Note: the PDK is modified. The flow below ran on IHP SG13G2 with a modified .lib file, in which the cells' delays, pin capacitances and power were randomly rescaled. The results are therefore not those of the original IHP SG13G2. The other PDK files (.lef, .gds, wire RC) are unchanged.

===== src/rtl/gamestate_pkg.sv =====
// gamestate_pkg: shared types and constants for the frogger game sequencer.
//   gs_state_t   - 3-bit sequencer state encoding
//   gs_sound_t   - 2-bit sound event code sent to the audio block
//   GS_SND_DEPTH - depth of the sound event FIFO
package gamestate_pkg;

    typedef enum logic [2:0] {
        MENU      = 3'd0,
        PLAYING   = 3'd1,
        DYING     = 3'd2,
        WIN       = 3'd3,
        GAME_OVER = 3'd4,
        PAUSED    = 3'd5
    } gs_state_t;

    typedef enum logic [1:0] {
        UI_PRESS    = 2'd0,
        NEXTLEVEL   = 2'd1,
        CRASH       = 2'd2,
        CELEBRATION = 2'd3
    } gs_sound_t;

    localparam int GS_SND_DEPTH = 2;

    // Counter width that never collapses to zero bits.
    function automatic int gs_width_min1(input int n);
        return (n > 1) ? $clog2(n) : 1;
    endfunction

endpackage


===== src/rtl/gs_sound_fifo.sv =====
// gs_sound_fifo: show-ahead sound event FIFO, GS_SND_DEPTH entries.
// Ports:
//   clk, reset_n     - clock, asynchronous active-low reset
//   push, push_data  - enqueue request and its sound code
//   pop              - dequeue the head (ignored while empty)
//   full, empty      - occupancy flags
//   head             - current head entry (valid while !empty)
//   overflow         - sticky: a push was lost because the FIFO was full
module gs_sound_fifo
    import gamestate_pkg::*;
(
    input  logic      clk,
    input  logic      reset_n,
    input  logic      push,
    input  gs_sound_t push_data,
    input  logic      pop,
    output logic      full,
    output logic      empty,
    output gs_sound_t head,
    output logic      overflow
);

    localparam int PTR_W = gs_width_min1(GS_SND_DEPTH);
    localparam int CNT_W = $clog2(GS_SND_DEPTH + 1);

    gs_sound_t          mem [GS_SND_DEPTH];
    logic [PTR_W-1:0]   rd_ptr;
    logic [PTR_W-1:0]   wr_ptr;
    logic [CNT_W-1:0]   count;
    logic               do_pop;
    logic               do_push;

    assign empty = (count == '0);
    assign full  = (count == CNT_W'(GS_SND_DEPTH));
    assign head  = mem[rd_ptr];

    // A pop in the same cycle frees a slot, so a push into a full FIFO still lands.
    assign do_pop  = pop & ~empty;
    assign do_push = push & (~full | do_pop);

    always_ff @(posedge clk or negedge reset_n) begin
        if (!reset_n) begin
            for (int i = 0; i < GS_SND_DEPTH; i++) begin
                mem[i] <= UI_PRESS;
            end
            rd_ptr   <= '0;
            wr_ptr   <= '0;
            count    <= '0;
            overflow <= 1'b0;
        end else begin
            if (do_push) begin
                mem[wr_ptr] <= push_data;
                wr_ptr      <= wr_ptr + PTR_W'(1);
            end
            if (do_pop) begin
                rd_ptr <= rd_ptr + PTR_W'(1);
            end
            case ({do_push, do_pop})
                2'b10:   count <= count + CNT_W'(1);
                2'b01:   count <= count - CNT_W'(1);
                default: count <= count;
            endcase
            if (push && !do_push) begin
                overflow <= 1'b1;
            end
        end
    end

endmodule


===== src/rtl/gamestate_ctrl.sv =====
// gamestate_ctrl: top-level game sequencer for the frogger core.
// Tracks game phase, level and lives, emits one-cycle win/lose pulses and
// queues sound events for the audio block.
// Optional feature macro: GAMESTATE_PAUSE_EN adds pause_btn and the PAUSED state.
// Ports:
//   clk, reset_n        - clock, asynchronous active-low reset
//   dpad_input[3:0]     - synchronised direction buttons (any rising press)
//   collision           - frog hit (level)
//   reached_end         - frog on goal row (level)
//   state[2:0]          - current gs_state_t
//   level, lives        - current level (0-based) and remaining lives
//   win_pulse           - one cycle per level clear
//   lose_pulse          - one cycle per life lost
//   sound_valid/sel     - head of the sound FIFO
//   sound_ready         - audio block accepts the head
//   sound_drop          - sticky FIFO overflow flag
//   pause_btn           - pause toggle (GAMESTATE_PAUSE_EN only)
//
// state     | meaning
// MENU      | idle, waiting for a press to start a game
// PLAYING   | game running, evaluating collision / goal
// DYING     | death animation, DEATH_CYCLES clocks, inputs ignored
// WIN       | last level cleared, press returns to MENU
// GAME_OVER | no lives left, press returns to MENU
// PAUSED    | play frozen, inputs ignored (GAMESTATE_PAUSE_EN only)
module gamestate_ctrl
    import gamestate_pkg::*;
#(
    parameter  int NUM_LEVELS   = 10,
    parameter  int NUM_LIVES    = 3,
    parameter  int DEATH_CYCLES = 32,
    localparam int LEVEL_W      = gs_width_min1(NUM_LEVELS),
    localparam int LIVES_W      = $clog2(NUM_LIVES + 1),
    localparam int DC_W         = $clog2(DEATH_CYCLES + 1)
) (
    input  logic               clk,
    input  logic               reset_n,
    input  logic [3:0]         dpad_input,
    input  logic               collision,
    input  logic               reached_end,
    output logic [2:0]         state,
    output logic [LEVEL_W-1:0] level,
    output logic [LIVES_W-1:0] lives,
    output logic               win_pulse,
    output logic               lose_pulse,
    output logic               sound_valid,
    output logic [1:0]         sound_sel,
    input  logic               sound_ready,
    output logic               sound_drop
`ifdef GAMESTATE_PAUSE_EN
    ,
    input  logic               pause_btn
`endif
);

    localparam logic [2:0] ST_MENU      = MENU;
    localparam logic [2:0] ST_PLAYING   = PLAYING;
    localparam logic [2:0] ST_DYING     = DYING;
    localparam logic [2:0] ST_WIN       = WIN;
    localparam logic [2:0] ST_GAME_OVER = GAME_OVER;
`ifdef GAMESTATE_PAUSE_EN
    localparam logic [2:0] ST_PAUSED    = PAUSED;
`endif

    localparam logic [LEVEL_W-1:0] LAST_LEVEL = LEVEL_W'(NUM_LEVELS - 1);
    localparam logic [LIVES_W-1:0] LIVES_INIT = LIVES_W'(NUM_LIVES);
    localparam logic [DC_W-1:0]    DC_INIT    = DC_W'(DEATH_CYCLES);

    logic [2:0]         state_q,  state_d;
    logic [LEVEL_W-1:0] level_q,  level_d;
    logic [LIVES_W-1:0] lives_q,  lives_d;
    logic [DC_W-1:0]    dc_q,     dc_d;
    logic               win_q,    win_d;
    logic               lose_q,   lose_d;
    logic               dpad_any_q;
    logic               press;
    logic               snd_push;
    gs_sound_t          snd_code;
    gs_sound_t          fifo_head;
    logic               fifo_full;
    logic               fifo_empty;

    assign press = (dpad_input != 4'd0) && !dpad_any_q;

`ifdef GAMESTATE_PAUSE_EN
    logic pause_q;
    logic pause_edge;
    assign pause_edge = pause_btn && !pause_q;
`endif

    always_comb begin
        state_d  = state_q;
        level_d  = level_q;
        lives_d  = lives_q;
        dc_d     = dc_q;
        win_d    = 1'b0;
        lose_d   = 1'b0;
        snd_push = 1'b0;
        snd_code = UI_PRESS;
        case (state_q)
            ST_MENU: begin
                if (press) begin
                    state_d  = ST_PLAYING;
                    level_d  = '0;
                    lives_d  = LIVES_INIT;
                    snd_push = 1'b1;
                    snd_code = UI_PRESS;
                end
            end
            ST_PLAYING: begin
                if (collision) begin
                    lose_d   = 1'b1;
                    lives_d  = lives_q - LIVES_W'(1);
                    snd_push = 1'b1;
                    snd_code = CRASH;
                    if (lives_q == LIVES_W'(1)) begin
                        state_d = ST_GAME_OVER;
                    end else begin
                        state_d = ST_DYING;
                        dc_d    = DC_INIT;
                    end
                end else if (reached_end) begin
                    win_d    = 1'b1;
                    snd_push = 1'b1;
                    if (level_q == LAST_LEVEL) begin
                        state_d  = ST_WIN;
                        snd_code = CELEBRATION;
                    end else begin
                        level_d  = level_q + LEVEL_W'(1);
                        snd_code = NEXTLEVEL;
                    end
                end
`ifdef GAMESTATE_PAUSE_EN
                else if (pause_edge) begin
                    state_d = ST_PAUSED;
                end
`endif
            end
            ST_DYING: begin
                // Exit on the cycle the counter reads 1 so DYING spans exactly DEATH_CYCLES clocks.
                if (dc_q <= DC_W'(1)) begin
                    state_d = ST_PLAYING;
                    dc_d    = '0;
                end else begin
                    dc_d = dc_q - DC_W'(1);
                end
            end
            ST_WIN, ST_GAME_OVER: begin
                if (press) begin
                    state_d  = ST_MENU;
                    snd_push = 1'b1;
                    snd_code = UI_PRESS;
                end
            end
`ifdef GAMESTATE_PAUSE_EN
            ST_PAUSED: begin
                if (pause_edge) begin
                    state_d = ST_PLAYING;
                end
            end
`endif
            default: state_d = ST_MENU;
        endcase
    end

    always_ff @(posedge clk or negedge reset_n) begin
        if (!reset_n) begin
            state_q    <= ST_MENU;
            level_q    <= '0;
            lives_q    <= '0;
            dc_q       <= '0;
            win_q      <= 1'b0;
            lose_q     <= 1'b0;
            dpad_any_q <= 1'b0;
        end else begin
            state_q    <= state_d;
            level_q    <= level_d;
            lives_q    <= lives_d;
            dc_q       <= dc_d;
            win_q      <= win_d;
            lose_q     <= lose_d;
            dpad_any_q <= (dpad_input != 4'd0);
        end
    end

`ifdef GAMESTATE_PAUSE_EN
    always_ff @(posedge clk or negedge reset_n) begin
        if (!reset_n) begin
            pause_q <= 1'b0;
        end else begin
            pause_q <= pause_btn;
        end
    end
`endif

    gs_sound_fifo u_sound_fifo (
        .clk       (clk),
        .reset_n   (reset_n),
        .push      (snd_push),
        .push_data (snd_code),
        .pop       (sound_ready),
        .full      (fifo_full),
        .empty     (fifo_empty),
        .head      (fifo_head),
        .overflow  (sound_drop)
    );

    assign state       = state_q;
    assign level       = level_q;
    assign lives       = lives_q;
    assign win_pulse   = win_q;
    assign lose_pulse  = lose_q;
    assign sound_valid = !fifo_empty;
    assign sound_sel   = fifo_head;

endmodule


===== config.mk =====
export PLATFORM = ihp-sg13g2
export DESIGN_NAME = gamestate_ctrl
export DESIGN_NICKNAME = d
export VERILOG_FILES = /design/src/rtl/gamestate_pkg.sv /design/src/rtl/gs_sound_fifo.sv /design/src/rtl/gamestate_ctrl.sv
export SDC_FILE = /design/constraint.sdc
export NUM_CORES = 1
export LEC_CHECK = 0
export ABC_AREA = 0
export BUFFER_PORTS_ARGS = -buffer_cell sg13g2_buf_2
export CORE_UTILIZATION = 35
export CTS_CLUSTER_DIAMETER = 60
export DETAILED_ROUTE_END_ITERATION = 16
export HOLD_SLACK_MARGIN = 0.03
export LIB_FILES = /design/modified/sg13g2_stdcell_typ_1p20V_25C.lib
export PLACE_DENSITY = 0.64
export SYNTH_ARGS = -nofsm -noshare
export SYNTH_HDL_FRONTEND = slang
export SYNTH_SLANG_ARGS = --single-unit

===== constraint.sdc =====
create_clock -name clk -period 1.8 [get_ports clk]
set_input_delay 0 -clock clk [delete_from_list [all_inputs] [get_ports clk]]
set_output_delay 0 -clock clk [all_outputs]
set_load 0.05 [all_outputs]

===== ihp-sg13g2_excerpts/config.mk =====
# Excerpt of ihp-sg13g2/config.mk
# The design's config.mk overrides what is set with ?=.
export DONT_USE_CELLS += \
sg13g2_lgcp_1 \
sg13g2_sighold \
sg13g2_slgcp_1 \
sg13g2_dfrbp_2
export MIN_ROUTING_LAYER    ?= Metal2
export MAX_ROUTING_LAYER    ?= Metal5

===== ihp-sg13g2_excerpts/tech.lef =====
# Excerpt of ihp-sg13g2/lef/sg13g2_tech.lef
LAYER Metal1
  TYPE ROUTING ;
  DIRECTION HORIZONTAL ;
  PITCH 0.42 ;
  WIDTH 0.16 ;
END Metal1
LAYER Metal2
  TYPE ROUTING ;
  DIRECTION VERTICAL ;
  PITCH 0.48 ;
  WIDTH 0.20 ;
END Metal2
LAYER Metal3
  TYPE ROUTING ;
  DIRECTION HORIZONTAL ;
  PITCH 0.42 ;
  WIDTH 0.20 ;
END Metal3
LAYER Metal4
  TYPE ROUTING ;
  DIRECTION VERTICAL ;
  PITCH 0.48 ;
  WIDTH 0.20 ;
END Metal4
LAYER Metal5
  TYPE ROUTING ;
  DIRECTION HORIZONTAL ;
  PITCH 0.42 ;
  WIDTH 0.20 ;
END Metal5
# Excerpt of ihp-sg13g2/lef/sg13g2_stdcell.lef
SITE CoreSite
  CLASS CORE ;
  SIZE 0.48 BY 3.78 ;
END CoreSite

===== ihp-sg13g2_excerpts/setRC.tcl =====
# Excerpt of ihp-sg13g2/setRC.tcl
# kohm/um and pF/um, for estimates until the routed wires are extracted.
set_layer_rc -layer Metal2 -resistance 2.53519E-03 -capacitance 1.69121E-04
set_layer_rc -layer Metal3 -resistance 1.54329E-03 -capacitance 1.82832E-04
set_layer_rc -layer Metal4 -resistance 6.31424E-04 -capacitance 1.66454E-04
set_layer_rc -layer Metal5 -resistance 6.84051E-04 -capacitance 8.57431E-05
set_wire_rc -signal -resistance 2.07259E-03 -capacitance 1.73072E-04
set_wire_rc -clock -resistance 2.48603E-03 -capacitance 1.44812E-04

===== ihp-sg13g2_excerpts/modified/cells.lib =====
/* modified .lib: these are not the original PDK's values */
/* Excerpt of the modified library that the flow read. It holds, for a selection of cell families,
   the type with the most instances after synthesis (run 1). It also covers part of the worst setup
   path after synthesis (run 1). Delay tables are given for some arcs of that path, cut to the rows
   and columns near its slews and loads. Where several tables fit an arc's edges, the slowest sets
   its delay; tables that set no delay on this path are left out. The other tables are samples, cut
   to their first index points. Everything else is left out. */
/* /design/modified/sg13g2_stdcell_typ_1p20V_25C.lib (modified) */
library (sg13g2_stdcell_typ_1p20V_25C) {
  delay_model : table_lookup;
  capacitive_load_unit (1,pf);
  leakage_power_unit : "1pW";
  time_unit : "1ns";
  voltage_unit : "1V";
  nom_voltage : 1.2;
  power_lut_template (POWER_7x7ds1) {
    variable_1 : input_transition_time;
    variable_2 : total_output_net_capacitance;
  }
  lu_table_template (TIMING_DELAY_7x7ds1) {
    variable_1 : input_net_transition;
    variable_2 : total_output_net_capacitance;
  }
  power_lut_template (passive_POWER_7x1ds1) {
    variable_1 : input_transition_time;
  }
  cell (sg13g2_a21oi_1) {
    area : 9.072;
    cell_leakage_power : 43.5013;
    pin (Y) {
      direction : "output";
      function : "!((A1*A2)+B1)";
      max_capacitance : 0.3;
    }
    pin (A1) {
      direction : "input";
      capacitance : 0.00295364;
    }
    pin (A2) {
      direction : "input";
      capacitance : 0.0029885;
    }
    pin (B1) {
      direction : "input";
      capacitance : 0.00282072;
    }
  }
  cell (sg13g2_a22oi_1) {
    area : 10.8486;
    pin (Y) {
      direction : "output";
      function : "!((A1*A2)+(B1*B2))";
      max_capacitance : 0.3;
      timing () {
        related_pin : "B2";
        timing_sense : negative_unate;
        timing_type : combinational;
        when : "(A1 * !A2)";
        cell_fall (TIMING_DELAY_7x7ds1) {
          index_1 ("0.174, 0.3294, 0.6408");
          index_2 ("0.001, 0.0234, 0.039");
          values ( \
            "0.0986578, 0.274681, 0.366212", \
            "0.124464, 0.34986, 0.456839", \
            "0.160531, 0.461402, 0.59809" \
          );
        }
      }
    }
    pin (A1) {
      direction : "input";
      capacitance : 0.00304154;
    }
    pin (A2) {
      direction : "input";
      capacitance : 0.00303378;
    }
    pin (B1) {
      direction : "input";
      capacitance : 0.00297711;
    }
    pin (B2) {
      direction : "input";
      capacitance : 0.00295508;
    }
  }
  cell (sg13g2_and4_1) {
    area : 14.5152;
    cell_leakage_power : 65.3209;
    pin (X) {
      direction : "output";
      function : "(A*B*C*D)";
      max_capacitance : 0.3;
      timing () {
        related_pin : "A";
        timing_sense : positive_unate;
        timing_type : combinational;
        cell_rise (TIMING_DELAY_7x7ds1) {
          index_1 ("0.0186, 0.0966");
          index_2 ("0.001, 0.0234");
          values ( \
            "0.168399, 0.291042", \
            "0.212913, 0.336571" \
          );
        }
      }
    }
    pin (A) {
      direction : "input";
      capacitance : 0.00218019;
    }
    pin (B) {
      direction : "input";
      capacitance : 0.00229613;
    }
    pin (C) {
      direction : "input";
      capacitance : 0.00229189;
    }
    pin (D) {
      direction : "input";
      capacitance : 0.00229922;
    }
  }
  cell (sg13g2_buf_1) {
    area : 7.2576;
    cell_leakage_power : 66.1902;
    pin (X) {
      direction : "output";
      function : "A";
      max_capacitance : 0.3;
    }
    pin (A) {
      direction : "input";
      capacitance : 0.00221812;
    }
  }
  cell (sg13g2_buf_16) {
    area : 45.36;
    pin (X) {
      direction : "output";
      function : "A";
      max_capacitance : 4.8;
      timing () {
        related_pin : "A";
        timing_sense : positive_unate;
        timing_type : combinational;
        cell_rise (TIMING_DELAY_7x7ds1) {
          index_1 ("0.3294, 0.6408");
          index_2 ("0.001, 0.3744");
          values ( \
            "0.248722, 0.380653", \
            "0.327775, 0.476285" \
          );
        }
      }
    }
    pin (A) {
      direction : "input";
      capacitance : 0.0167089;
    }
  }
  cell (sg13g2_dfrbpq_1) {
    area : 48.9888;
    cell_leakage_power : 393.097;
    pin (Q) {
      direction : "output";
      function : "IQ";
      max_capacitance : 0.3;
      timing () {
        related_pin : "CLK";
        timing_sense : non_unate;
        timing_type : rising_edge;
        cell_rise (TIMING_DELAY_7x7ds1) {
          index_1 ("0.0186, 0.0966");
          index_2 ("0.0648, 0.108");
          values ( \
            "0.589298, 0.798497", \
            "0.655631, 0.864967" \
          );
        }
      }
    }
    pin (CLK) {
      direction : "input";
      capacitance : 0.00224344;
      internal_power () {
        rise_power (passive_POWER_7x1ds1) {
          index_1 ("0.0186, 0.0966, 0.174");
          values ( \
            "0.00916884, 0.00884821, 0.00887013" \
          );
        }
      }
    }
    pin (D) {
      direction : "input";
      capacitance : 0.00114989;
    }
    pin (RESET_B) {
      direction : "input";
      capacitance : 0.00412019;
    }
    ff (IQ,IQN) {
      clear : "RESET_B'";
      clocked_on : "CLK";
      next_state : "D";
    }
  }
  cell (sg13g2_inv_1) {
    area : 5.4432;
    cell_leakage_power : 42.8422;
    pin (Y) {
      direction : "output";
      function : "!(A)";
      max_capacitance : 0.3;
      timing () {
        related_pin : "A";
        timing_sense : negative_unate;
        timing_type : combinational;
        cell_rise (TIMING_DELAY_7x7ds1) {
          index_1 ("0.0186, 0.0966");
          index_2 ("0.001, 0.0234");
          values ( \
            "0.0347543, 0.143476", \
            "0.0673184, 0.215271" \
          );
        }
      }
    }
    pin (A) {
      direction : "input";
      capacitance : 0.00295347;
    }
  }
  cell (sg13g2_mux2_1) {
    area : 18.144;
    cell_leakage_power : 187.218;
    pin (X) {
      direction : "output";
      function : "(!S*A0)+(S*A1)";
      max_capacitance : 0.3;
      timing () {
        related_pin : "S";
        timing_sense : negative_unate;
        timing_type : combinational;
        when : "(A0 * !A1)";
        cell_fall (TIMING_DELAY_7x7ds1) {
          index_1 ("0.174, 0.3294");
          index_2 ("0.001, 0.0234");
          values ( \
            "0.36334, 0.487208", \
            "0.42071, 0.544754" \
          );
        }
      }
      internal_power () {
        related_pin : "S";
        rise_power (POWER_7x7ds1) {
          index_1 ("0.0186, 0.0966, 0.174");
          index_2 ("0.001, 0.0234, 0.039");
          values ( \
            "0.00916754, 0.00955194, 0.00957972", \
            "0.00907528, 0.0094402, 0.00949918", \
            "0.00904377, 0.00933718, 0.00939939" \
          );
        }
      }
    }
    pin (A0) {
      direction : "input";
      capacitance : 0.00230786;
    }
    pin (A1) {
      direction : "input";
      capacitance : 0.00239423;
    }
    pin (S) {
      direction : "input";
      capacitance : 0.00419176;
    }
  }
  cell (sg13g2_nand2b_1) {
    area : 9.072;
    cell_leakage_power : 96.4635;
    pin (Y) {
      direction : "output";
      function : "!(!A_N*B)";
      max_capacitance : 0.3;
      timing () {
        related_pin : "A_N";
        timing_sense : positive_unate;
        timing_type : combinational;
        cell_rise (TIMING_DELAY_7x7ds1) {
          index_1 ("0.0186, 0.0966, 0.174");
          index_2 ("0.001, 0.0234, 0.039");
          values ( \
            "0.0651124, 0.146954, 0.201355", \
            "0.106801, 0.189356, 0.243991", \
            "0.133094, 0.216404, 0.270953" \
          );
        }
      }
    }
    pin (A_N) {
      direction : "input";
      capacitance : 0.00170406;
    }
    pin (B) {
      direction : "input";
      capacitance : 0.00229928;
    }
  }
  cell (sg13g2_nor2_1) {
    area : 7.2576;
    cell_leakage_power : 35.6571;
    pin (Y) {
      direction : "output";
      function : "!(A+B)";
      max_capacitance : 0.3;
    }
    pin (A) {
      direction : "input";
      capacitance : 0.00304068;
    }
    pin (B) {
      direction : "input";
      capacitance : 0.00291906;
    }
  }
  cell (sg13g2_nor3_1) {
    area : 9.072;
    pin (Y) {
      direction : "output";
      function : "!(A+B+C)";
      max_capacitance : 0.3;
      timing () {
        related_pin : "C";
        timing_sense : negative_unate;
        timing_type : combinational;
        cell_fall (TIMING_DELAY_7x7ds1) {
          index_1 ("0.0186, 0.0966");
          index_2 ("0.001, 0.0234");
          values ( \
            "0.0453418, 0.139283", \
            "0.0901045, 0.226942" \
          );
        }
      }
    }
    pin (A) {
      direction : "input";
      capacitance : 0.00301098;
    }
    pin (B) {
      direction : "input";
      capacitance : 0.00302226;
    }
    pin (C) {
      direction : "input";
      capacitance : 0.00289876;
    }
  }
  cell (sg13g2_nor3_2) {
    area : 16.3296;
    pin (Y) {
      direction : "output";
      function : "!(A+B+C)";
      max_capacitance : 0.6;
      timing () {
        related_pin : "B";
        timing_sense : negative_unate;
        timing_type : combinational;
        cell_rise (TIMING_DELAY_7x7ds1) {
          index_1 ("0.0186, 0.0966");
          index_2 ("0.001, 0.0468");
          values ( \
            "0.122925, 0.51185", \
            "0.169563, 0.567127" \
          );
        }
      }
    }
    pin (A) {
      direction : "input";
      capacitance : 0.00575969;
    }
    pin (B) {
      direction : "input";
      capacitance : 0.0057518;
    }
    pin (C) {
      direction : "input";
      capacitance : 0.00557185;
    }
  }
  cell (sg13g2_o21ai_1) {
    area : 9.072;
    cell_leakage_power : 62.0536;
    pin (Y) {
      direction : "output";
      function : "!((A1+A2)*B1)";
      max_capacitance : 0.3;
      timing () {
        related_pin : "A1";
        timing_sense : negative_unate;
        timing_type : combinational;
        cell_rise (TIMING_DELAY_7x7ds1) {
          index_1 ("0.0186, 0.0966");
          index_2 ("0.001, 0.0234");
          values ( \
            "0.0835519, 0.279534", \
            "0.119185, 0.32004" \
          );
        }
      }
      internal_power () {
        related_pin : "B1";
        rise_power (POWER_7x7ds1) {
          index_1 ("0.0186, 0.0966, 0.174");
          index_2 ("0.001, 0.0234");
          values ( \
            "0.00146722, 0.00191215", \
            "0.00133435, 0.00170767", \
            "0.00146281, 0.00158234" \
          );
        }
      }
    }
    pin (A1) {
      direction : "input";
      capacitance : 0.00236009;
    }
    pin (A2) {
      direction : "input";
      capacitance : 0.00233842;
    }
    pin (B1) {
      direction : "input";
      capacitance : 0.00224674;
    }
  }
  cell (sg13g2_or3_1) {
    area : 12.7008;
    cell_leakage_power : 59.7423;
    pin (X) {
      direction : "output";
      function : "(A+B+C)";
      max_capacitance : 0.3;
      timing () {
        related_pin : "A";
        timing_sense : positive_unate;
        timing_type : combinational;
        cell_rise (TIMING_DELAY_7x7ds1) {
          index_1 ("0.0186, 0.0966");
          index_2 ("0.001, 0.0234");
          values ( \
            "0.107164, 0.219447", \
            "0.175034, 0.287972" \
          );
        }
      }
    }
    pin (A) {
      direction : "input";
      capacitance : 0.0020235;
    }
    pin (B) {
      direction : "input";
      capacitance : 0.00197155;
    }
    pin (C) {
      direction : "input";
      capacitance : 0.0018744;
    }
  }
  cell (sg13g2_xnor2_1) {
    area : 14.5152;
    cell_leakage_power : 72.0638;
    pin (Y) {
      direction : "output";
      function : "!(A^B)";
      max_capacitance : 0.3;
      timing () {
        related_pin : "A";
        timing_sense : non_unate;
        timing_type : combinational;
        cell_rise (TIMING_DELAY_7x7ds1) {
          index_1 ("0.0186, 0.0966, 0.174");
          index_2 ("0.001, 0.0234, 0.039");
          values ( \
            "0.100633, 0.344868, 0.511242", \
            "0.151585, 0.404379, 0.571426", \
            "0.183237, 0.455779, 0.62427" \
          );
        }
      }
    }
    pin (A) {
      direction : "input";
      capacitance : 0.00573423;
    }
    pin (B) {
      direction : "input";
      capacitance : 0.00519008;
    }
  }
}

The following results are with the modified .lib, not the original.
# [The excerpt's cells in the synthesized netlist (run 1)]
[synth_cells_by_type] cell="dfrbpq_1" n=27 area_um2=1322.7
[synth_cells_by_type] cell="o21ai_1" n=22 area_um2=199.6
[synth_cells_by_type] cell="nor2_1" n=15 area_um2=108.9
[synth_cells_by_type] cell="inv_1" n=11 area_um2=59.9
[synth_cells_by_type] cell="nand2b_1" n=9 area_um2=81.6
[synth_cells_by_type] cell="nor3_1" n=9 area_um2=81.6
[synth_cells_by_type] cell="mux2_1" n=8 area_um2=145.2
[synth_cells_by_type] cell="a21oi_1" n=7 area_um2=63.5
[synth_cells_by_type] cell="a22oi_1" n=6 area_um2=65.1
[synth_cells_by_type] cell="buf_1" n=4 area_um2=29.0
[synth_cells_by_type] cell="nor3_2" n=3 area_um2=49.0
[synth_cells_by_type] cell="and4_1" n=2 area_um2=29.0
[synth_cells_by_type] cell="xnor2_1" n=2 area_um2=29.0
[synth_cells_by_type] cell="or3_1" n=2 area_um2=25.4
[synth_cells_by_type] cell="buf_16" n=1 area_um2=45.4
[synth_cells_by_type] cell="other types (12)" n=29 area_um2=312.1
[synth_cells_by_type] cell="total" n=157 area_um2=2647.0

# [Slew, load and delay along the worst setup path after synthesis (run 1)]
# Ideal clock, no wire load.
[synth_path_start] path_kind="register -> register" launch_clk_at_ns=0.0000
[synth_arcs] cell="dfrbpq_1" pins="CLK -> Q" edge_in_out="rise -> rise" in_slew_ns=0.0000 fanout=2 load_cap_pF=0.0670 arc_delay_ns=0.5841
[synth_arcs] cell="buf_16" pins="A -> X" edge_in_out="rise -> rise" in_slew_ns=0.4862 fanout=10 load_cap_pF=0.0268 arc_delay_ns=0.2982
[synth_arcs] cell="nor3_1" pins="C -> Y" edge_in_out="rise -> fall" in_slew_ns=0.0673 fanout=1 load_cap_pF=0.0028 arc_delay_ns=0.0831
[synth_arcs] cell="nor3_1" pins="C -> Y" edge_in_out="fall -> rise" in_slew_ns=0.0817 fanout=1 load_cap_pF=0.0030 arc_delay_ns=0.1778
[synth_arcs] cell="a22oi_1" pins="B2 -> Y" edge_in_out="rise -> fall" in_slew_ns=0.1954 fanout=1 load_cap_pF=0.0082 arc_delay_ns=0.1614
[synth_arcs] cell="buf_8" pins="A -> X" edge_in_out="fall -> fall" in_slew_ns=0.1479 fanout=8 load_cap_pF=0.0268 arc_delay_ns=0.2042
[synth_arcs] cell="nor3_2" pins="B -> Y" edge_in_out="fall -> rise" in_slew_ns=0.0494 fanout=3 load_cap_pF=0.0102 arc_delay_ns=0.2201
[synth_arcs] cell="mux2_1" pins="S -> X" edge_in_out="rise -> fall" in_slew_ns=0.2136 fanout=1 load_cap_pF=0.0012 arc_delay_ns=0.3788
[synth_path_end] t_arrival_ns=2.1077 required_time_ns=1.5662 setup_slack_ns=-0.5414

The following results are with the modified .lib, not the original.
==> results of run 1 <==
## sequential cells by signal, summed over array words and instances, names as in the netlist
register and cells:
u_sound_fifo.overflow 1, dc_q 6, u_sound_fifo.rd_ptr 1, level 4, u_sound_fifo.count 2, u_sound_fifo.wr_ptr 1
state 3, lives 2, lose_pulse 1, u_sound_fifo.mem 4, win_pulse 1, dpad_any_q 1
## cell type report
cell class	count	area, um2
clock buffer	8	96.2
fill	450	3880
inverter	11	74.4
multi-input combinational	112	1210
sequential	27	1330
timing repair buffer	64	591
## synthesized netlist by cell type
cell	number
buf_8	1
o21ai_1	22
nor2b_1	4
mux2_1	8
or3_1	2
a22oi_1	6
nor4_2	2
nand2b_1	9
xor2_1	1
nand2_1	8
dfrbpq_1	27
xnor2_1	2
nor2_1	15
buf_2	1
a21o_1	1
nor3_2	3
nand3b_1	2
or2_1	2
nor2_2	1
inv_1	11
buf_16	1
nor3_1	9
nand3_1	5
a21oi_1	7
buf_1	4
and4_1	2
a221oi_1	1
## worst reg2reg max path, stage by stage (launching register included)
cell      delay [ns]
dfrbpq_2        0.40
buf_8           0.18
o21ai_1         0.09
a22oi_1         0.30
buf_2           0.25
mux2_1          0.32
and4_1          0.15
## stage by stage
step                setup TNS [ns]  worst slack [ns]  hold WS, ns
floorplan                    -2.01            -0.305        0.170
global placement            -0.446            -0.126        0.421
detailed placement          -0.834            -0.133        0.409
CTS                         -0.273           -0.0766       0.0602
global route                 -2.26            -0.225       0.0703
finish                      -0.345           -0.0872       0.0665
## path summary, 6_finish.rpt
check | endpoint | cells after the start
max reg2reg | u_sound_fifo.count[1]$_DFFE_PN0P_ | 6
min in group clk | u_sound_fifo.rd_ptr$_DFFE_PN0P_ | 3
min | win_pulse$_DFF_PN0_ | 1
max | u_sound_fifo.count[1]$_DFFE_PN0P_ | 6
min reg2reg | u_sound_fifo.overflow$_DFFE_PN0P_ | 1
max in group asynchronous | lives[0]$_DFFE_PN0P_ | 2
## cells by family (layout without fill, tap and decap cells)
logic type | count (synthesis) | after routing | synth area share [%]
AND/OR/NAND/NOR | 64 | 64 | 23.2
AO/OA/AOI/OAI | 37 | 37 | 13.4
flip-flops | 27 | 27 | 50.0
buffers and inverters | 18 | 83 | 6.31
multiplexers | 8 | 8 | 5.48
XOR/XNOR | 3 | 3 | 1.65
## power by group through the flow
| stage | clock network [mW] | logic (mW) | registers (mW) |
|---|---|---|---|
| floorplan | 0 | 0.438 | 1.11 |
| global placement | 0 | 0.764 | 0.990 |
| detailed placement | 0 | 0.765 | 0.994 |
| CTS | 0.240 | 0.801 | 0.978 |
| global route | 0.265 | 0.953 | 0.999 |
| finish | 0.231 | 0.865 | 0.984 |
## routing by layer
layer | part of all wire [%] | wire length [um] | GRT usage [%] | vias up
Metal4 | 1.6 | 80 | 0.0322 | 0
Metal2 | 54 | 2600 | 11.6 | 584
Metal3 | 45 | 2170 | 7.68 | 20
Metal1 | - | - | - | 693
Metal5 | 0 | 0 | 0 | -
## timing repair
item / 4_1_cts / 5_1_grt
setup buffers: 5 / 2
cloned: 0 / 0
pin swaps: 4 / 10
endpoints found under the setup margin: 11 / 16
gates resized for setup: 7 / 18
==> impl_metrics.tcl, run 1 <==
set metrics [dict create \
    wl_um 4850 \
    ys_ff_latch 27 \
    hold_viol_final 0 \
    critPathMaxStageDelay_ns 0.40 \
    crit_buf_inv 2 \
    worstPathRequired_ns 1.94 \
    cts_sinks 27 \
    place_area_mm2 0.00303 \
    fp.coreArea_mm2 0.00719 \
    viasPerCell 5.84 \
    grt_usage_pct 4.71 \
    syn_nets 166 \
    p_sw_share_pct 33.8 \
    endpoint_kind "flip-flop" \
    yosysTopAreaCellShare_pct 50.0 \
    syn_inst 157 \
    slew_headroom_pct 86.3 \
    firstDrtPassIters 4 \
    netlist_top_cells_area "dfrbpq_1 (50%), o21ai_1 (7.5%), mux2_1 (5.5%)" \
    switching_power_mw 0.703 \
    rsz0062_at_grt "yes" \
    final_nets 230 \
    drv_fanout 0 \
    timing.final.ws_setup_ns -0.0872 \
    pwr-share-seq_pct 47.3 \
    slew_violations 0 \
    crit_path_top_delay_cell "dfrbpq_2" \
    grt_first_pass_wirelength_um 7880 \
    power.total_mw 2.08 \
    area_delta_synth_final_pct 24.8 \
    clock_path_buffers 2 \
    clock_latency_ns 0.34 \
    most-common-layout-cells "buf_1 (35), buf_2 (28), dfrbpq_1 (23)" \
    io_buffer_count 23 \
    worstSetupStartpointType "flip-flop" \
    finClkSkew_ns 0.0109 \
    antenna_left 0 \
    grt_pass1_vias 1338 \
    finalWeightedCongestion 0.497 \
    cts-root-buf "buf_4" \
    initial_core_util_pct 36.8 \
    die_area_mm2 0.0149 \
    status "finished, violations left" \
    n_tap_cell 0 \
    hpwl_um 3550 \
    wl_per_cell_um 21.9 \
    path_clk_slew_ns 0.08 \
    drive_gt1_share_pct 27.0 \
    fin_crit_ns 1.89 \
    pin_count 24 \
    violations "negative setup slack" \
    ir_worst_vdd_v 0.00461 \
    rows 22 \
    vias 1297 \
    die_w_um 122 \
    max_slew.worst_pin.slew_ns 0.343 \
    finalSetupViolations 7 \
    cts_buffers 5 \
    instances_no_fill 222 \
    ctsHoldBuffers 0 \
    cp-startpoint "state[1]$_DFFE_PN0P_" \
    crit_family "buffers and inverters" \
    path_cells "buf_8 > o21ai_1 > a22oi_1 > buf_2 > mux2_1 > and4_1" \
    synth.cell_area_mm2 0.00265 \
    cts_max_level 2 \
    powerDensity_mw_per_mm2 630 \
    hold_class "input port to async pin" \
    p_int_mw 1.38 \
    crit_arrival_ns 2.03 \
    max_freq_mhz 530 \
    antenna_found_initial 0 \
    yosys.area.top_type "dfrbpq_1" \
    grt_overflow 0 \
    r2r-start "state[1]$_DFFE_PN0P_" \
    antenna_cells 0 \
    drt-initial-drc-count 56 \
    cp_max_fo 6 \
    critPathKind "flip-flop to flip-flop" \
    fin_util_pct 46.0 \
    fin_crit_sh_pct 105 \
    seq_area_frac_synth_pct 50.0 \
    synth_cell_type_count 27 \
    dp.cells 207 \
    ff2ff_setup_slack_ns -0.09 \
    yosys_warnings 1 \
    pwr-share-clk_pct 11.1 \
    drc 0 \
    die_h_um 122 \
    combPwrFrac_pct 41.6 \
    grt_max_degree 9 \
    drv_cap 0 \
    cts_tree "done" \
    leakage_nw 119 \
    fin_area_mm2 0.00330 \
    final_common_cell "buf_1" \
    synth.avg_cell_area_um2 16.9 \
]
No activity file was read; power rests on OpenSTA's default activity.
==> inputs of run 2 (changes only) <==
--- a/config.mk
+++ b/config.mk
@@ -7,6 +7,7 @@
 export LEC_CHECK = 0
 export ABC_AREA = 0
 export BUFFER_PORTS_ARGS = -buffer_cell sg13g2_buf_2
+export CORE_ASPECT_RATIO = 1.5
 export CORE_UTILIZATION = 35
 export CTS_CLUSTER_DIAMETER = 60
 export DETAILED_ROUTE_END_ITERATION = 16
The following results are with the modified .lib, not the original.
==> run 2 against run 1 <==
Compared with the run above:
- the flow still finishes with violations (negative setup slack)
- final area rose by 1.1%
- sequential share of layout area fell by 0.44 points
- die area rose by 0.84%
- combinational power up 2%
- non-clock buffer count up 11
- clock-buffer cell count did not move
- core utilization grew 0.40 points
- critical endpoint unchanged
- largest cell class unchanged
- highest routed layer unchanged
==> impl_metrics.tcl, run 2 (synthesis gave the netlist of run 1 again) <==
set metrics [dict create \
    path_clk_slew_ns 0.08 \
    timing.final.ws_setup_ns -0.175 \
    die_w_um 106 \
    drv_fanout 0 \
    top_register "dc_q" \
    hold_viol_final 0 \
    pin_count 24 \
    grt_max_degree 9 \
    endpoint_kind "flip-flop" \
    die_h_um 142 \
    cts_tree "done" \
    grt_pass1_vias 1349 \
    die_area_mm2 0.0150 \
    violations "negative setup slack" \
    worstPathRequired_ns 1.96 \
    wl_um 5020 \
    clock_latency_ns 0.34 \
    antenna_cells 0 \
    critPathKind "flip-flop to flip-flop" \
    largest_reg_flops 6 \
    place_area_mm2 0.00310 \
    dp.cells 216 \
    max_slew.worst_pin.slew_ns 0.383 \
    firstDrtPassIters 4 \
    area_delta_synth_final_pct 26.2 \
    drive_gt1_share_pct 25.8 \
    crit_arrival_ns 2.14 \
    rsz0062_at_grt "yes" \
    clock_path_buffers 2 \
    cts_sinks 27 \
    fin_crit_ns 1.97 \
    hold_class "input port to flip-flop" \
    antenna_found_initial 0 \
    most-common-layout-cells "buf_1 (43), buf_2 (31), dfrbpq_1 (23)" \
    drv_cap 0 \
    max_freq_mhz 506 \
    antenna_left 0 \
    finalSetupViolations 17 \
    drt-initial-drc-count 76 \
    status "finished, violations left" \
    powerDensity_mw_per_mm2 621 \
    grt_first_pass_wirelength_um 8250 \
    finClkSkew_ns 0.00577 \
    drc 0 \
    initial_core_util_pct 36.8 \
    ir_worst_vdd_v 0.00582 \
    fin_util_pct 46.4 \
    vias 1285 \
    grt_overflow 0 \
    wl_per_cell_um 21.5 \
    leakage_nw 116 \
    slew_headroom_pct 84.7 \
    cts_buffers 5 \
    instances_no_fill 233 \
    final_common_cell "buf_1" \
    viasPerCell 5.52 \
    fin_area_mm2 0.00334 \
    io_buffer_count 23 \
    cts_max_level 2 \
    grt_usage_pct 5.01 \
    fin_crit_sh_pct 110 \
    worstSetupStartpointType "flip-flop" \
    fp.coreArea_mm2 0.00720 \
    final_nets 241 \
    n_tap_cell 0 \
    n_fill_cell 477 \
    cp_max_fo 3 \
    finalWeightedCongestion 0.473 \
    hpwl_um 3840 \
    cts-root-buf "buf_4" \
    rows 27 \
    slew_violations 0 \
]
## run 2: changes by cell type in the layout (fill, tap and decap cells not counted), sizes merged
| cell | delta |
|---|---|
| buf | +10 |
| dlygate4sd3 | +1 |
## run 2: report_power, final
group	total (mW)	switching, mW	internal [mW]
logic	0.878	0.508	0.370
clock network	0.226	0.119	0.107
registers	0.969	0.0741	0.895
total	2.07	0.701	1.37
## run 2: what timing repair did
action | CTS | global route
gates resized for setup | 7 | 15
hold endpoints to repair | 1 | 0
endpoints found under the setup margin | 10 | 21
hold buffers | 1 | 0
setup buffers | 4 | 4
pin swaps | 5 | 10
## run 2: layout make-up
class / count / area, um2 / share of cell area (%)
Multi-Input combinational cell: 112 / 1200 / 36.0
Inverter: 11 / 65.3 / 1.96
Timing Repair Buffer: 75 / 650 / 19.4
Clock buffer: 8 / 94.3 / 2.82
Sequential cell: 27 / 1330 / 39.8
## run 2: critical path, stage by stage (launching register included)
cell and delay, ns:
dfrbpq_2 0.38, buf_1 0.15, nor3_2 0.17, nor3_2 0.11
a22oi_1 0.25, buf_2 0.27, mux2_1 0.33, and4_1 0.14
## run 2: final timing paths
kind / from / endpoint / slack [ns] / depth (start not counted)
max: state[1]$_DFFE_PN0P_ / u_sound_fifo.count[1]$_DFFE_PN0P_ / -0.17 / 7
min: sound_ready / u_sound_fifo.rd_ptr$_DFFE_PN0P_ / 0.05 / 3
max reg2reg: state[1]$_DFFE_PN0P_ / u_sound_fifo.count[1]$_DFFE_PN0P_ / -0.17 / 7
min reg2reg: u_sound_fifo.overflow$_DFFE_PN0P_ / u_sound_fifo.overflow$_DFFE_PN0P_ / 0.50 / 1
max in group asynchronous: reset_n / dc_q[4]$_DFFE_PN0P_ / 0.62 / 3
min in group asynchronous: reset_n / lives[1]$_DFFE_PN0P_ / 0.60 / 2
## run 2: per-stage QoR
step	hold slack [ns]	TNS (ns)	power [mW]	setup WS (ns)
5_1_grt	0.0784	-4.09	2.22	-0.303
3_3_place_gp	0.351	-0.573	1.78	-0.224
2_1_floorplan	0.170	-2.01	1.54	-0.305
4_1_cts	0.0404	-0.973	2.04	-0.137
3_5_place_dp	0.364	-1.01	1.79	-0.241
6_report	0.0456	-1.74	2.07	-0.175
## run 2: metal layers
layer | wire length, um | global-route usage (%) | vias to the layer above
Metal1 | - | - | 723
Metal2 | 2990 | 13.5 | 544
Metal3 | 1900 | 7.11 | 18
Metal4 | 133 | 0.128 | 0
Metal5 | 0 | 0 | -
==> inputs of run 3 (changes only) <==
--- a/config.mk
+++ b/config.mk
@@ -14,6 +14,8 @@
 export HOLD_SLACK_MARGIN = 0.03
 export LIB_FILES = /design/modified/sg13g2_stdcell_typ_1p20V_25C.lib
 export PLACE_DENSITY = 0.64
+export RECOVER_POWER = 25
+export SLEW_MARGIN = 15
 export SYNTH_ARGS = -nofsm -noshare
 export SYNTH_HDL_FRONTEND = slang
 export SYNTH_SLANG_ARGS = --single-unit
The following results are with the modified .lib, not the original.
==> run 3 against run 2 <==
Compared with the run above:
- register-to-register slack about the same
- critical path depth unchanged
- total power about the same
- clock-buffer cell count unchanged
- sequential share of layout area increased by 0.065 points
- fmax increased by 0.10%
- largest power group unchanged
- via count increased by 0.31%
- die area unchanged
- combinational power about the same
- final area decreased by 0.16%
- the run still ends with negative setup slack unresolved
- sequential power about the same
==> impl_metrics.tcl, run 3 (synthesis gave the netlist of run 1 again) <==
set metrics [dict create \
    status "finished, violations left" \
    violations "negative setup slack" \
    cp-startpoint "state[1]$_DFFE_PN0P_" \
    cts_max_level 2 \
    final_common_cell "buf_1" \
    whs_ns 0.0436 \
    cp_max_fo 3 \
    finalSetupViolations 17 \
    grt_overflow 0 \
    grt_first_pass_wirelength_um 8250 \
    clock_path_buffers 2 \
    leakage_nw 116 \
    antenna_found_initial 0 \
    slew_headroom_pct 84.6 \
    vias 1289 \
    fp.coreArea_mm2 0.00720 \
    finClkSkew_ns 0.00599 \
    powerDensity_mw_per_mm2 621 \
    wl_um 5020 \
    max_slew.worst_pin.slew_ns 0.385 \
    finalWeightedCongestion 0.473 \
    antenna_cells 0 \
    grt_max_degree 9 \
    cpMostUsedCell "nor3_2" \
    crit_arrival_ns 2.14 \
    n_fill_cell 475 \
    crit_path_top_delay_cell "dfrbpq_2" \
    path_cells "buf_1 > nor3_2 > nor3_2 > a22oi_1 > buf_2 > mux2_1 > and4_1" \
    die_h_um 142 \
    die_w_um 106 \
    ir_worst_vdd_v 0.00580 \
    cts-root-buf "buf_4" \
    cts_buffers 5 \
    hp-start "sound_ready" \
    r2r-start "state[1]$_DFFE_PN0P_" \
    worstSetupStartpointType "flip-flop" \
    io_buffer_count 23 \
    n_tap_cell 0 \
    seqCellArea_mm2 0.00133 \
    drc 0 \
    drv_cap 0 \
    grt_pass1_vias 1349 \
    viasPerCell 5.53 \
    power.total_mw 2.07 \
    fin_crit_ns 1.97 \
    antenna_left 0 \
    endpoint_kind "flip-flop" \
    drv_fanout 0 \
    final_nets 241 \
    die_area_mm2 0.0150 \
    ff2ff_setup_slack_ns -0.17 \
    rr_endpoint "u_sound_fifo.count[1]$_DFFE_PN0P_" \
    fin_crit_sh_pct 110 \
    rsz0062_at_grt "yes" \
    multi_input_area_mm2 0.00120 \
    hpwl_um 3840 \
    critPathMaxStageDelay_ns 0.38 \
    clock_latency_ns 0.34 \
    slew_violations 0 \
    most-common-layout-cells "buf_1 (46), buf_2 (28), dfrbpq_1 (23)" \
    worst-r2r-cell-count 7 \
    cts_sinks 27 \
    max_freq_mhz 507 \
    critPathKind "flip-flop to flip-flop" \
    firstDrtPassIters 4 \
    cts_tree "done" \
    largest_reg_flops 6 \
    worstPathRequired_ns 1.96 \
    hold_class "input port to flip-flop" \
    pin_count 24 \
    drt-initial-drc-count 70 \
    rows 27 \
    grt_usage_pct 5.01 \
    path_clk_slew_ns 0.08 \
    fin_util_pct 46.3 \
    area_delta_synth_final_pct 26.0 \
    timing.final.ws_setup_ns -0.173 \
    top_register "dc_q" \
    hold_viol_final 0 \
    drive_gt1_share_pct 24.5 \
    crit_path_end "u_sound_fifo.count[1]$_DFFE_PN0P_" \
    initial_core_util_pct 36.8 \
    wl_per_cell_um 21.5 \
]
## run 3: worst min path at each step
stage | to | slack [ns] | cells past startpoint
floorplan | dc_q[0]$_DFFE_PN0P_ | 0.17 | 0
global placement | lives[1]$_DFFE_PN0P_ | 0.35 | 1
detailed placement | lives[1]$_DFFE_PN0P_ | 0.36 | 1
CTS | u_sound_fifo.rd_ptr$_DFFE_PN0P_ | 0.04 | 3
global route | u_sound_fifo.count[1]$_DFFE_PN0P_ | 0.08 | 3
finish | u_sound_fifo.rd_ptr$_DFFE_PN0P_ | 0.04 | 3
## run 3: cell type report
type | count | share of cell area (%)
Sequential cell | 27 | 39.9
Multi-Input combinational cell | 112 | 36.0
Timing Repair Buffer | 75 | 19.3
Clock buffer | 8 | 2.83
Inverter | 11 | 1.96
## run 3: power by group
part	total, mW	internal (mW)	switching [mW]
sequential	0.968	0.895	0.0735
combinational	0.876	0.368	0.508
clock	0.228	0.107	0.121
total	2.07	1.37	0.703
## run 3: critical path: cells and delay by family (launching register included)
kind            cells  cell delay [ns]
buf+inv             2             0.41
simple gates        3             0.43
compound gates      1             0.25
mux                 1             0.33
flops               1             0.38
## run 3: through the flow
step | worst slack [ns] | std cells | TNS [ns] | area, um2
finish | -0.173 | 233 | -1.55 | 3330
global placement | -0.224 | 216 | -0.573 | 3100
global route | -0.303 | 233 | -4.09 | 3330
detailed placement | -0.241 | 216 | -1.01 | 3100
CTS | -0.137 | 229 | -0.973 | 3250
floorplan | -0.305 | 157 | -2.01 | 2670
## run 3: layer usage
metal,vias up,routed length [um],global-route usage [%]
Metal3,16,1900,7.11
Metal4,0,111,0.128
Metal5,-,0,0
Metal2,551,3010,13.5
Metal1,722,-,-
## run 3: timing repair
item	CTS	global route
hold endpoints to repair	1	0
gates cloned	0	0
pin swaps	5	10
resized for setup	7	15
hold buffers	1	0
setup endpoints to repair	10	21
setup buffers	4	4
